### src/rtl/dff_debouncer.sv
// Debounces a synchronous single-bit sample. It outputs the accepted level, rise/fall strobes and an edge count.
// Optional macro DFF_DEBOUNCER_CLEAR_EN adds a synchronous clr input that zeroes edge_count.
//
// state   | meaning
// IDLE_LO | accepted level 0, din agrees
// CHK_HI  | din high, qualifying a 0->1 change
// IDLE_HI | accepted level 1, din agrees
// CHK_LO  | din low, qualifying a 1->0 change
module dff_debouncer #(
    parameter int STABLE_CYCLES = 4,
    parameter int CNT_W         = 8
) (
    input  logic             clk,
    input  logic             rst_n,
    input  logic             din,
`ifdef DFF_DEBOUNCER_CLEAR_EN
    input  logic             clr,
`endif
    output logic             q_stable,
    output logic             rise,
    output logic             fall,
    output logic             busy,
    output logic [CNT_W-1:0] edge_count
);

    localparam int QW = $clog2(STABLE_CYCLES + 1);
    localparam logic [QW-1:0] LAST = QW'(STABLE_CYCLES - 1);

    typedef enum logic [1:0] {IDLE_LO, CHK_HI, IDLE_HI, CHK_LO} state_t;

    state_t          state, state_n;
    logic [QW-1:0]   qcnt, qcnt_n;
    logic            commit_rise, commit_fall;
    logic            clr_i;

`ifdef DFF_DEBOUNCER_CLEAR_EN
    assign clr_i = clr;
`else
    assign clr_i = 1'b0;
`endif

    always_comb begin
        state_n     = state;
        qcnt_n      = qcnt;
        commit_rise = 1'b0;
        commit_fall = 1'b0;
        case (state)
            IDLE_LO: begin
                if (din) begin
                    if (STABLE_CYCLES == 1) begin
                        commit_rise = 1'b1;
                        state_n     = IDLE_HI;
                    end else begin
                        qcnt_n  = QW'(1);
                        state_n = CHK_HI;
                    end
                end
            end
            CHK_HI: begin
                if (!din) begin
                    qcnt_n  = '0;
                    state_n = IDLE_LO;
                end else if (qcnt == LAST) begin
                    commit_rise = 1'b1;
                    qcnt_n      = '0;
                    state_n     = IDLE_HI;
                end else begin
                    qcnt_n = qcnt + QW'(1);
                end
            end
            IDLE_HI: begin
                if (!din) begin
                    if (STABLE_CYCLES == 1) begin
                        commit_fall = 1'b1;
                        state_n     = IDLE_LO;
                    end else begin
                        qcnt_n  = QW'(1);
                        state_n = CHK_LO;
                    end
                end
            end
            CHK_LO: begin
                if (din) begin
                    qcnt_n  = '0;
                    state_n = IDLE_HI;
                end else if (qcnt == LAST) begin
                    commit_fall = 1'b1;
                    qcnt_n      = '0;
                    state_n     = IDLE_LO;
                end else begin
                    qcnt_n = qcnt + QW'(1);
                end
            end
            default: begin
                state_n = IDLE_LO;
                qcnt_n  = '0;
            end
        endcase
    end

    always_ff @(posedge clk or negedge rst_n) begin
        if (!rst_n) begin
            state      <= IDLE_LO;
            qcnt       <= '0;
            q_stable   <= 1'b0;
            rise       <= 1'b0;
            fall       <= 1'b0;
            busy       <= 1'b0;
            edge_count <= '0;
        end else begin
            state <= state_n;
            qcnt  <= qcnt_n;
            rise  <= commit_rise;
            fall  <= commit_fall;
            busy  <= (state_n == CHK_HI) || (state_n == CHK_LO);
            if (commit_rise)
                q_stable <= 1'b1;
            else if (commit_fall)
                q_stable <= 1'b0;
            // clear takes priority over a same-edge commit
            if (clr_i)
                edge_count <= '0;
            else if (commit_rise || commit_fall)
                edge_count <= edge_count + CNT_W'(1);
        end
    end

endmodule

### config.mk
export PLATFORM = ihp-sg13g2
export DESIGN_NAME = dff_debouncer
export DESIGN_NICKNAME = d
export VERILOG_FILES = /design/src/rtl/dff_debouncer.sv
export SDC_FILE = /design/constraint.sdc
export NUM_CORES = 1
export LEC_CHECK = 0
export BUFFER_PORTS_ARGS = -buffer_cell sg13g2_buf_4
export CORE_AREA = 22 22 85 88
export DETAILED_ROUTE_END_ITERATION = 10
export DIE_AREA = 0 0 107 110
export GPL_TIMING_DRIVEN = 0
export PLACE_DENSITY_LB_ADDON = 0.12
export SYNTH_ARGS = -nofsm -noshare
export SYNTH_HDL_FRONTEND = slang
export SYNTH_SLANG_ARGS = --single-unit
export TNS_END_PERCENT = 100
### constraint.sdc
create_clock -name clk -period 1.33 [get_ports clk]
set_input_delay 0.0665 -clock clk [delete_from_list [all_inputs] [get_ports clk]]
set_output_delay 0.0665 -clock clk [all_outputs]
set_load 0.03 [all_outputs]
After elaboration in Yosys (flattened, before gate mapping). Index checks and enable logic that the tools add are counted.

Add/subtract/negate cells: 2. Eq/ne operators: 8. Muxes and demuxes: 20. Reduce and logical (&&, ||, !) cells: 5.

Operators by type and width (count): $mux 3 (5); $mux 2 (6); $pmux 3 s4 (1); $add 8x1->8 const B (1); $pmux 2 s4 (1); $mux 1 (7); $eq 2x2->1 const B (3); $eq 2x1->1 const B (2); $ne 2x2->1 const B (2); $add 3x1->3 const B (1); $eq 3x2->1 const B (1); $logic_not 2->1 (1); $logic_or 1x1->1 (2); $reduce_and 2->1 (1); $reduce_bool 2->1 (1).

Register bits after elaboration: 17. Input bits: 3. Logic and storage cells: 42.

Depth between registers and ports, before layout. Gate-level depths: netlist of run 1.

Word-level depth: 6. Mapped depth: 5. Gate-level depth less buffers: 4.

Worst setup path after synthesis of run 1. OpenSTA, ideal clock, no wires.

Path type: register to register. From: reg state[1]. To: reg edge_count[3]. Data arrival time: 0.937 ns. Data required time: 1.204 ns. Setup slack: 0.267 ns. Stages on the path, launching flop included: 6. Path buffers: 1. Period minus slack after synthesis: 1.063 ns. Cell sequence: dfrbpq_1 > xor2_1 > and4_1 > buf_8 > nand4_1 > xnor2_1.

Cells in the longest elaborated chain, start to end: 3.

Ends and longest elaborated chain: start: declaration (RTL line 31) `state_t state, state_n;`; start signal: assignment (RTL line 111) `state <= state_n;`; $eq 2x1->1 or $eq 2x2->1 (tied branches) (RTL line 47) `case (state)`; $mux 1 (RTL line 47); $logic_or 1x1->1 (*) (RTL line 123) `else if (commit_rise || commit_fall)`; end signal: assignment (RTL line 124) `edge_count <= edge_count + CNT_W'(1);`; end: declaration (RTL line 23) `output logic [CNT_W-1:0] edge_count`.

Every way passes the cells marked *; elsewhere a longest branch is shown, timed or not. A chain may end at the register's enable or synchronous reset.

Final worst setup path of run 1. Same ends and word-level chain as after synthesis.

==> results of run 1 <==
cell families after synthesis:
group / count (synthesis)
and+or+nand+nor: 23
DFF: 16
xor gates and xnor gates: 10
AOI/OAI and AO/OA: 6
buffers and inverters: 5
registers in the layout, indices dropped and copies added, names as in the netlist:
| name | flops |
|---|---|
| state | 2 |
| qcnt | 3 |
| rise | 1 |
| fall | 1 |
| q_stable | 1 |
| edge_count | 8 |
layout by cell type, fill, tap and decap left out:
cell type,netlist,routed
dfrbpq_1,16,16
buf_4,0,14
xnor2_1,7,7
nand3_1,6,6
nand2_1,5,5
buf_2,0,5
inv_1,4,4
and2_1,3,3
xor2_1,3,3
o21ai_1,3,3
nor3_1,2,2
nor2_1,2,2
and4_1,2,2
nand4_1,2,2
a21oi_1,2,2
buf_1,0,2
buf_8,1,1
nand2b_1,1,1
a22oi_1,1,1
metal layers:
layer	track usage, %	up-vias	routed length [µm]
Metal5	0	-	0
Metal4	0	0	0
Metal3	4.43	0	844
Metal2	6.45	195	1020
Metal1	-	259	-
through the flow:
stage / worst slack (ps) / utilization, %
5_1_grt: 25.0 / 37.2
2_1_floorplan: 267 / -
4_1_cts: 141 / 37.2
3_5_place_dp: 157 / 36.1
6_report: 155 / 37.2
3_3_place_gp: 183 / 35.7
cell type report:
class	instances	area share (%)
inverter	4	1.45
timing repair buffer	16	14.5
clock buffer	5	3.02
buffer	1	1.57
sequential	16	52.1
multi-input combinational	39	27.4
power breakdown:
part | switching, W | total [W] | internal [W]
clock network | 0.000100 | 0.000175 | 0.0000742
registers | 0.0000848 | 0.000880 | 0.000795
logic | 0.000150 | 0.000285 | 0.000135
total | 0.000335 | 0.00134 | 0.00101
path summary, 6_finish.rpt:
path / to / cells past startpoint / slack (ps) / start
worst max-delay path: edge_count[3] / 5 / 160 / state[1]
worst max register to register: edge_count[3] / 5 / 160 / state[1]
max in group asynchronous: edge_count[7] / 2 / 990 / rst_n
worst min register to register: edge_count[7] / 1 / 280 / edge_count[7]
worst min-delay path: fall / 2 / 30 / din
min in group asynchronous: qcnt[0] / 2 / 310 / rst_n
==> impl_metrics.py, run 1 <==
metrics = {
    "cells_and_area": {
        "area_growth_syn_to_layout_pct": 21.2,
        "fillerInstances": 255,
        "final-seq-area_um2": 784,
        "final-instance-count-excl-fill": 81,
        "antenna_cells_inserted": 0,
        "multi_input_area_um2": 412,
        "finish.net_count": 86,
        "finish.instance_area_mm2": 0.00150,
        "layout-drive-gt1-share_pct": 24.7,
    },
    "synth": {
        "synth.top_cells.by_area": "dfrbpq_1 (63%), xnor2_1 (8.2%), nand3_1 (4.4%)",
        "synth.cells.most_frequent": "dfrbpq_1 (16), xnor2_1 (7), nand3_1 (6)",
        "ys_warn_count": 1,
        "synth_cells": 60,
        "synthesis.area_per_instance_um2": 20.7,
        "post-synth-top-area-fraction_pct": 63.2,
        "synth-seq-cells": 16,
        "combinational_family_with_the_most_area_after_synthesis": "simple AND/OR/NAND/NOR gates",
        "yosys.area_share.xor_xnor_pct": 11.7,
        "synth-simple-area-share_pct": 17.0,
        "most_used_dff_post_synth": "dfrbpq_1",
        "yosysSeqAreaShare_pct": 63.2,
        "synth.area.mux_share_pct": 0,
        "synth.net_count": 63,
        "share_of_the_synthesized_area_in_compound_gates_ao_oa_aoi_oai_pct": 4.53,
        "synth_top_area_cell": "dfrbpq_1",
        "syn_area_mm2": 0.00124,
        "yosysMostFrequentCell": "dfrbpq_1",
        "netlist_cell_types": 16,
    },
    "power_and_ir_drop": {
        "leakage_component_of_the_power_nw": 167,
        "pwr_density_cell_mw_per_mm2": 891,
        "power_w": 0.00134,
        "maximum_vdd_drop_mv": 5.24,
    },
    "routing": {
        "final_antenna_net_count": 0,
        "drt-vias-per-instance": 5.60,
        "route.detailed.drc": 0,
        "wire_per_inst_um": 23.0,
        "dr.first_iter.drc_count": 14,
        "via_count": 454,
        "routed_wirelength_mm": 1.87,
        "drt-pass1-iter-count": 2,
    },
    "clocking": {
        "cts_resized": 0,
        "max-clock-path-buffers": 2,
        "worstSkewPairLatency_ps": 180,
        "clock-sinks": 16,
        "cts_made_buffers": 5,
        "clock_tree_from_tritoncts": "done",
        "cts_setup_buffers": 0,
        "cts.root.buffer_cell": "buf_2",
        "cts_max_level": 2,
        "clkTransAtPathRegs_ps": 50,
        "cts_hold_repair.buffers": 0,
    },
    "placement": {
        "routability_cong": 0.466,
        "post_placement_cell_count": 76,
        "detailedPlacementHpwl_mm": 1.42,
        "port_buffers": 14,
        "placement.cell_area_mm2": 0.00146,
    },
    "timing": {
        "rsz0062_at_grt": "false",
        "relative_max_transition_margin_pct": 89.5,
        "hold-worst-slack_ps": 30.2,
        "final.period_utilization_pct": 88.3,
        "final_setup_violation_count": 0,
        "finalWorstPathRequiredPeriod_ps": 1170,
        "timing.clock.skew_ps": 4.63,
        "timing.fmax_mhz": 851,
        "number_of_pins_exceeding_their_max_slew_limit_in_the_final_report": 0,
        "pins_over_their_fanout_limit": 0,
        "hold_violations": 0,
        "tns_ps": 0,
        "worst_pin_slew_ps": 263,
    },
    "critical_path": {
        "kind_of_critical_path": "flop to flop",
        "timing.critical_path.max_delay_family": "XOR/XNOR gates",
        "worstPathArrival_ps": 1240,
        "critical-path-slowest-cell": "xor2_1",
        "crit_path_cell_trace": "xor2_1 > and4_1 > buf_8 > nand4_1 > xnor2_1",
        "critical_path_buf_inv_count": 1,
        "timing.critical_path.fanout_max": 8,
        "cp.required_ps": 1400,
        "critical_path.max_stage_delay_ps": 270,
        "worst_setup_path_end_kind": "flop",
        "startpoint_type": "flop",
    },
    "grt": {
        "globalRouteTotalUtil_pct": 2.67,
        "first_global_vias": 498,
        "pin_count_of_the_biggest_net_entering_global_routing": 9,
        "grt_antenna_before_repair": 0,
        "grt_first_pass_wirelength_mm": 3.12,
        "globalRoute.totalOverflow": 0,
    },
    "outcome": {
        "run_status": "complete, no violations",
    },
    "die": {
        "core_area_mm2": 0.00404,
        "floorplan.tapcells": 0,
        "die-area_mm2": 0.0118,
        "row_count": 17,
        "die_w_um": 107,
        "initial_cell_density_of_the_core_pct": 30.7,
        "ioPinCount": 15,
        "die_y_um": 110,
    },
    "min_path": {
        "hold_path_class": "input port to flop",
    },
    "run": {
        "max_cap_viols": 0,
    },
}
Note: power is estimated with default switching activity, not from simulation.
==> inputs of run 2 (changes only) <==
--- a/config.mk
+++ b/config.mk
@@ -6,11 +6,12 @@
 export NUM_CORES = 1
 export LEC_CHECK = 0
 export BUFFER_PORTS_ARGS = -buffer_cell sg13g2_buf_4
-export CORE_AREA = 22 22 85 88
+export CORE_AREA = 22 22 88 91
 export DETAILED_ROUTE_END_ITERATION = 10
-export DIE_AREA = 0 0 107 110
+export DIE_AREA = 0 0 110 113
 export GPL_TIMING_DRIVEN = 0
 export PLACE_DENSITY_LB_ADDON = 0.12
+export SLEW_MARGIN = 20
 export SYNTH_ARGS = -nofsm -noshare
 export SYNTH_HDL_FRONTEND = slang
 export SYNTH_SLANG_ARGS = --single-unit
==> run 2 against run 1 <==
Against the previous run:
- final cell count is the same
- fmax shrank 0.70%
- sequential share of layout area is the same
- global-route usage is essentially flat
- via count grew 1.3%
- utilization shrank 3.6 points
- die area grew 5.6%
- sequential cell count is the same
- first-iteration DRC count is the same
- clock power grew 3%
- sequential power is essentially flat
- combinational power grew 1%
- critical path type unchanged
- largest power group unchanged
- highest routed layer unchanged
==> impl_metrics.py, run 2 (synthesis results as in run 1) <==
metrics = {
    "outcome": {
        "run_status": "complete, no violations",
    },
    "grt": {
        "globalRouteTotalUtil_pct": 2.69,
        "first_global_vias": 539,
        "grt_first_pass_wirelength_mm": 3.25,
        "grt_antenna_before_repair": 0,
        "pin_count_of_the_biggest_net_entering_global_routing": 9,
        "globalRoute.totalOverflow": 0,
    },
    "cells_and_area": {
        "most_common_cell_after_layout_fill_and_taps_aside": "dfrbpq_1",
        "multi_input_area_um2": 412,
        "largest_register_ffs": 8,
        "antenna_cells_inserted": 0,
        "finish.net_count": 86,
        "area_growth_syn_to_layout_pct": 21.2,
        "fillerInstances": 299,
        "utilization_after_layout_pct": 33.6,
        "final-seq-area_um2": 784,
        "reg.largest.list": "edge_count x8, qcnt x3, state x2",
        "most-common-layout-cells": "dfrbpq_1 (16), buf_4 (14), xnor2_1 (7)",
        "largest_register": "edge_count",
        "layout-drive-gt1-share_pct": 24.7,
    },
    "clocking": {
        "worstSkewPairLatency_ps": 180,
        "clock-sinks": 16,
        "cts.root.buffer_cell": "buf_2",
        "max-clock-path-buffers": 2,
        "clkTransAtPathRegs_ps": 50,
        "cts_setup_buffers": 0,
        "cts_made_buffers": 5,
        "cts_max_level": 2,
        "clock_tree_from_tritoncts": "done",
        "cts_resized": 0,
        "cts_hold_repair.buffers": 0,
    },
    "timing": {
        "hold-worst-slack_ps": 29.5,
        "timing.fmax_mhz": 845,
        "rsz0062_at_grt": "false",
        "final.period_utilization_pct": 89.0,
        "relative_max_transition_margin_pct": 89.0,
        "final_setup_violation_count": 0,
        "finalWorstPathRequiredPeriod_ps": 1180,
        "number_of_pins_exceeding_their_max_slew_limit_in_the_final_report": 0,
        "layout_setup_ws_ps": 147,
        "tns_ps": 0,
        "worst_pin_slew_ps": 276,
        "pins_over_their_fanout_limit": 0,
        "hold_violations": 0,
        "timing.clock.skew_ps": 4.67,
    },
    "routing": {
        "top_signal_layer_used": "Metal3",
        "route.detailed.drc": 0,
        "dr.first_iter.drc_count": 14,
        "routed_wirelength_mm": 2.01,
        "via_count": 460,
        "final_antenna_net_count": 0,
        "wl_metal3_um": 994,
        "wire_per_inst_um": 24.8,
        "wirelength_metal2_mm": 1.01,
        "drt-vias-per-instance": 5.68,
        "dr_wl_metal4_um": 0,
        "drt-pass1-iter-count": 4,
    },
    "placement": {
        "routability_cong": 0.490,
        "dp_worst_setup_slack_ps": 156,
        "detailedPlacementHpwl_mm": 1.48,
        "port_buffers": 14,
    },
    "critical_path": {
        "startpoint_type": "flop",
        "rr_worst_depth": 5,
        "worst_setup_path_end_kind": "flop",
        "critical_path.reg2reg.endpoint": "edge_count[3]",
        "kind_of_critical_path": "flop to flop",
        "timing.critical_path.fanout_max": 8,
        "worstPathArrival_ps": 1250,
        "r2r_start": "state[1]",
        "r2r_setup_slack_ps": 150,
        "cp.required_ps": 1400,
    },
    "die": {
        "die_w_um": 110,
        "die_y_um": 113,
        "initial_cell_density_of_the_core_pct": 27.7,
        "core_area_mm2": 0.00447,
        "row_count": 18,
        "ioPinCount": 15,
        "floorplan.tapcells": 0,
        "die-area_mm2": 0.0124,
    },
    "min_path": {
        "hold_path_class": "input port to flop",
        "worst_hold_path.endpoint": "fall",
        "hold_path_depth": 2,
        "worstHoldStart": "din",
    },
    "power_and_ir_drop": {
        "power_w": 0.00135,
        "leakage_component_of_the_power_nw": 192,
        "pwr_density_cell_mw_per_mm2": 895,
        "maximum_vdd_drop_mv": 3.50,
    },
    "run": {
        "max_cap_viols": 0,
    },
}
[run 2: stage by stage]
step | std cells | cell area [µm²]
3_3_place_gp | 74 | 1440
2_1_floorplan | 60 | 1240
6_report | 81 | 1500
3_5_place_dp | 76 | 1460
5_1_grt | 81 | 1500
4_1_cts | 81 | 1500
[run 2: how the worst max path moves through the flow]
stage / slack [ps] / to / startpoint / cells after the start
final: 150 / edge_count[3] / state[1] / 5
after floorplan: 270 / edge_count[3] / state[1] / 5
after global placement: 160 / edge_count[7] / state[1] / 5
after global routing: 40 / edge_count[3] / state[1] / 5
after detailed placement: 160 / edge_count[3] / state[1] / 5
after CTS: 150 / edge_count[3] / state[1] / 5
[run 2: power by group]
| group | internal (W) | total [W] | switching [W] |
|---|---|---|---|
| Sequential | 0.000795 | 0.000877 | 0.0000823 |
| Clock | 0.0000743 | 0.000181 | 0.000106 |
| Combinational | 0.000136 | 0.000289 | 0.000153 |
| Total | 0.00100 | 0.00135 | 0.000342 |
[run 2: area by class of cell]
cell class              count  share of cell area, %
flip-flops and latches     16                   52.1
multi-input cells          39                   27.4
repair buffers             16                   14.5
clock buffers               5                   3.02
plain buffers               1                   1.57
inverters                   4                   1.45
[run 2: critical path, cell delays in order, from the launching register on]
cell and delay (ps):
dfrbpq_1 220, xor2_1 280, and4_1 240, buf_8 90
nand4_1 130, xnor2_1 110
[run 2: routing by layer]
| layer | vias to the layer above | GRT usage (%) |
|---|---|---|
| Metal1 | 256 | - |
| Metal5 | - | 0 |
| Metal3 | 0 | 4.96 |
| Metal4 | 0 | 0 |
| Metal2 | 204 | 5.93 |
==> inputs of run 3 (changes only) <==
--- a/config.mk
+++ b/config.mk
@@ -5,7 +5,7 @@
 export SDC_FILE = /design/constraint.sdc
 export NUM_CORES = 1
 export LEC_CHECK = 0
-export BUFFER_PORTS_ARGS = -buffer_cell sg13g2_buf_4
+export BUFFER_PORTS_ARGS = -buffer_cell sg13g2_buf_2
 export CORE_AREA = 22 22 88 91
 export DETAILED_ROUTE_END_ITERATION = 10
 export DIE_AREA = 0 0 110 113
==> constraint.sdc (replaced) <==
create_clock -name clk -period 1.33 [get_ports clk]
set_input_delay 0.133 -clock clk [delete_from_list [all_inputs] [get_ports clk]]
set_output_delay 0.133 -clock clk [all_outputs]
set_load 0.03 [all_outputs]
==> run 3 against run 2 <==
Against the previous run:
- clock skew up 1.9 ps
- utilization down 1.7 points
- sequential cell count is the same
- fmax increased by 2.7%
- worst hold slack improved by 63 ps
- count of clock-buffer cells in the layout unchanged
- die area unchanged
- final area is 5.1% lower
- combinational power fell by 9.7%
- clock power is essentially flat
- global-route usage shrank 0.076 points
==> impl_metrics.py, run 3 (synthesis results as in run 1) <==
metrics = {
    "critical_path": {
        "worst_setup_path_end_kind": "flop",
        "cp.required_ps": 1410,
        "startpoint_type": "flop",
        "r2r_setup_slack_ps": 180,
        "kind_of_critical_path": "flop to flop",
        "critical_path.reg2reg.endpoint": "edge_count[3]",
        "rr_worst_depth": 5,
        "timing.critical_path.fanout_max": 8,
        "worstPathArrival_ps": 1230,
        "r2r_start": "state[1]",
    },
    "routing": {
        "drt-pass1-iter-count": 3,
        "wire_per_inst_um": 24.1,
        "wl_metal3_um": 915,
        "routed_wirelength_mm": 1.95,
        "route.detailed.drc": 0,
        "dr.first_iter.drc_count": 35,
        "drt-vias-per-instance": 5.51,
        "final_antenna_net_count": 0,
        "via_count": 446,
        "dr_wl_metal4_um": 0,
        "wirelength_metal2_mm": 1.03,
    },
    "timing": {
        "timing.clock.skew_ps": 6.55,
        "number_of_pins_exceeding_their_max_slew_limit_in_the_final_report": 0,
        "final_setup_violation_count": 0,
        "relative_max_transition_margin_pct": 89.9,
        "worst_pin_slew_ps": 254,
        "timing.fmax_mhz": 868,
        "finalWorstPathRequiredPeriod_ps": 1150,
        "tns_ps": 0,
        "final.period_utilization_pct": 86.6,
        "rsz0062_at_grt": "false",
        "hold_violations": 0,
        "pins_over_their_fanout_limit": 0,
    },
    "clocking": {
        "cts_made_buffers": 5,
        "cts_max_level": 2,
        "cts_resized": 0,
        "max-clock-path-buffers": 2,
        "clkTransAtPathRegs_ps": 50,
        "cts_setup_buffers": 0,
        "clock_tree_from_tritoncts": "done",
        "cts.root.buffer_cell": "buf_2",
        "cts_hold_repair.buffers": 0,
        "clock-sinks": 16,
        "worstSkewPairLatency_ps": 190,
    },
    "die": {
        "core_area_mm2": 0.00447,
        "die_w_um": 110,
        "ioPinCount": 15,
        "die_y_um": 113,
        "floorplan.tapcells": 0,
        "initial_cell_density_of_the_core_pct": 27.7,
        "row_count": 18,
        "die-area_mm2": 0.0124,
    },
    "cells_and_area": {
        "largest_register": "edge_count",
        "reg.largest.list": "edge_count x8, qcnt x3, state x2",
        "final-seq-area_um2": 784,
        "layout-drive-gt1-share_pct": 24.7,
        "antenna_cells_inserted": 0,
        "fillerInstances": 296,
        "largest_register_ffs": 8,
        "finish.instance_area_mm2": 0.00143,
        "multi_input_area_um2": 412,
        "area_growth_syn_to_layout_pct": 15.1,
        "finish.net_count": 86,
        "most_common_cell_after_layout_fill_and_taps_aside": "buf_2",
        "most-common-layout-cells": "buf_2 (19), dfrbpq_1 (16), xnor2_1 (7)",
    },
    "min_path": {
        "worstHoldStart": "din",
        "hold_path_class": "input port to flop",
        "worst_hold_path.endpoint": "fall",
        "hold_path_depth": 2,
    },
    "grt": {
        "globalRouteTotalUtil_pct": 2.62,
        "grt_antenna_before_repair": 0,
        "pin_count_of_the_biggest_net_entering_global_routing": 9,
        "first_global_vias": 478,
        "globalRoute.totalOverflow": 0,
        "grt_first_pass_wirelength_mm": 3.04,
    },
    "power_and_ir_drop": {
        "leakage_component_of_the_power_nw": 196,
        "maximum_vdd_drop_mv": 4.38,
        "power_w": 0.00131,
        "pwr_density_cell_mw_per_mm2": 919,
    },
    "placement": {
        "port_buffers": 14,
        "placement.cell_area_mm2": 0.00138,
        "routability_cong": 0.492,
        "detailedPlacementHpwl_mm": 1.45,
    },
    "run": {
        "max_cap_viols": 0,
    },
    "outcome": {
        "run_status": "complete, no violations",
    },
}
## run 3: cell types whose count changed in the layout (fill, tap and decap cells not counted)
cell   previous run  this run
buf_4            14         0
buf_2             5        19
## run 3: area by class of cell
type,count,share of cell area (%)
plain buffers,1,1.65
clock buffers,5,3.18
inverters,4,1.52
multi-input cells,39,28.8
flip-flops and latches,16,54.9
repair buffers,16,9.91
## run 3: where the power goes
group | switching [W] | total (W) | internal, W
Combinational | 0.000153 | 0.000261 | 0.000108
Clock | 0.000104 | 0.000178 | 0.0000742
Sequential | 0.0000773 | 0.000872 | 0.000795
## run 3: metrics by stage
stage / utilization, % / hold slack [ps] / cells / setup WS [ps]
after detailed placement: 30.9 / 273 / 76 / 176
final: 31.9 / 92.8 / 81 / 178
after global routing: 31.9 / 77.4 / 81 / 82.1
after CTS: 31.9 / 85.7 / 81 / 167
after floorplan: - / 191 / 60 / 267
after global placement: 30.6 / 273 / 74 / 157
## run 3: worst max path at each step
stage	from	end	slack, ps	cells past startpoint
3_3_place_gp	state[1]	edge_count[7]	160	5
5_1_grt	state[1]	edge_count[3]	80	5
3_5_place_dp	state[1]	edge_count[3]	180	5
6_report	state[1]	edge_count[3]	180	5
2_1_floorplan	state[1]	edge_count[3]	270	5
4_1_cts	state[1]	edge_count[7]	170	5
## run 3: metal layers
| metal | part of all wire (%) | vias up | global-route usage, % |
|---|---|---|---|
| Metal4 | 0 | 0 | 0 |
| Metal1 | - | 257 | - |
| Metal2 | 53 | 187 | 6.62 |
| Metal3 | 47 | 2 | 4.21 |
| Metal5 | 0 | - | 0 |
## run 3: worst max-delay path: stages, from the launching register on
cell and delay (ps):
dfrbpq_1 220, xor2_1 260, and4_1 240, buf_8 90, nand4_1 120, xnor2_1 110
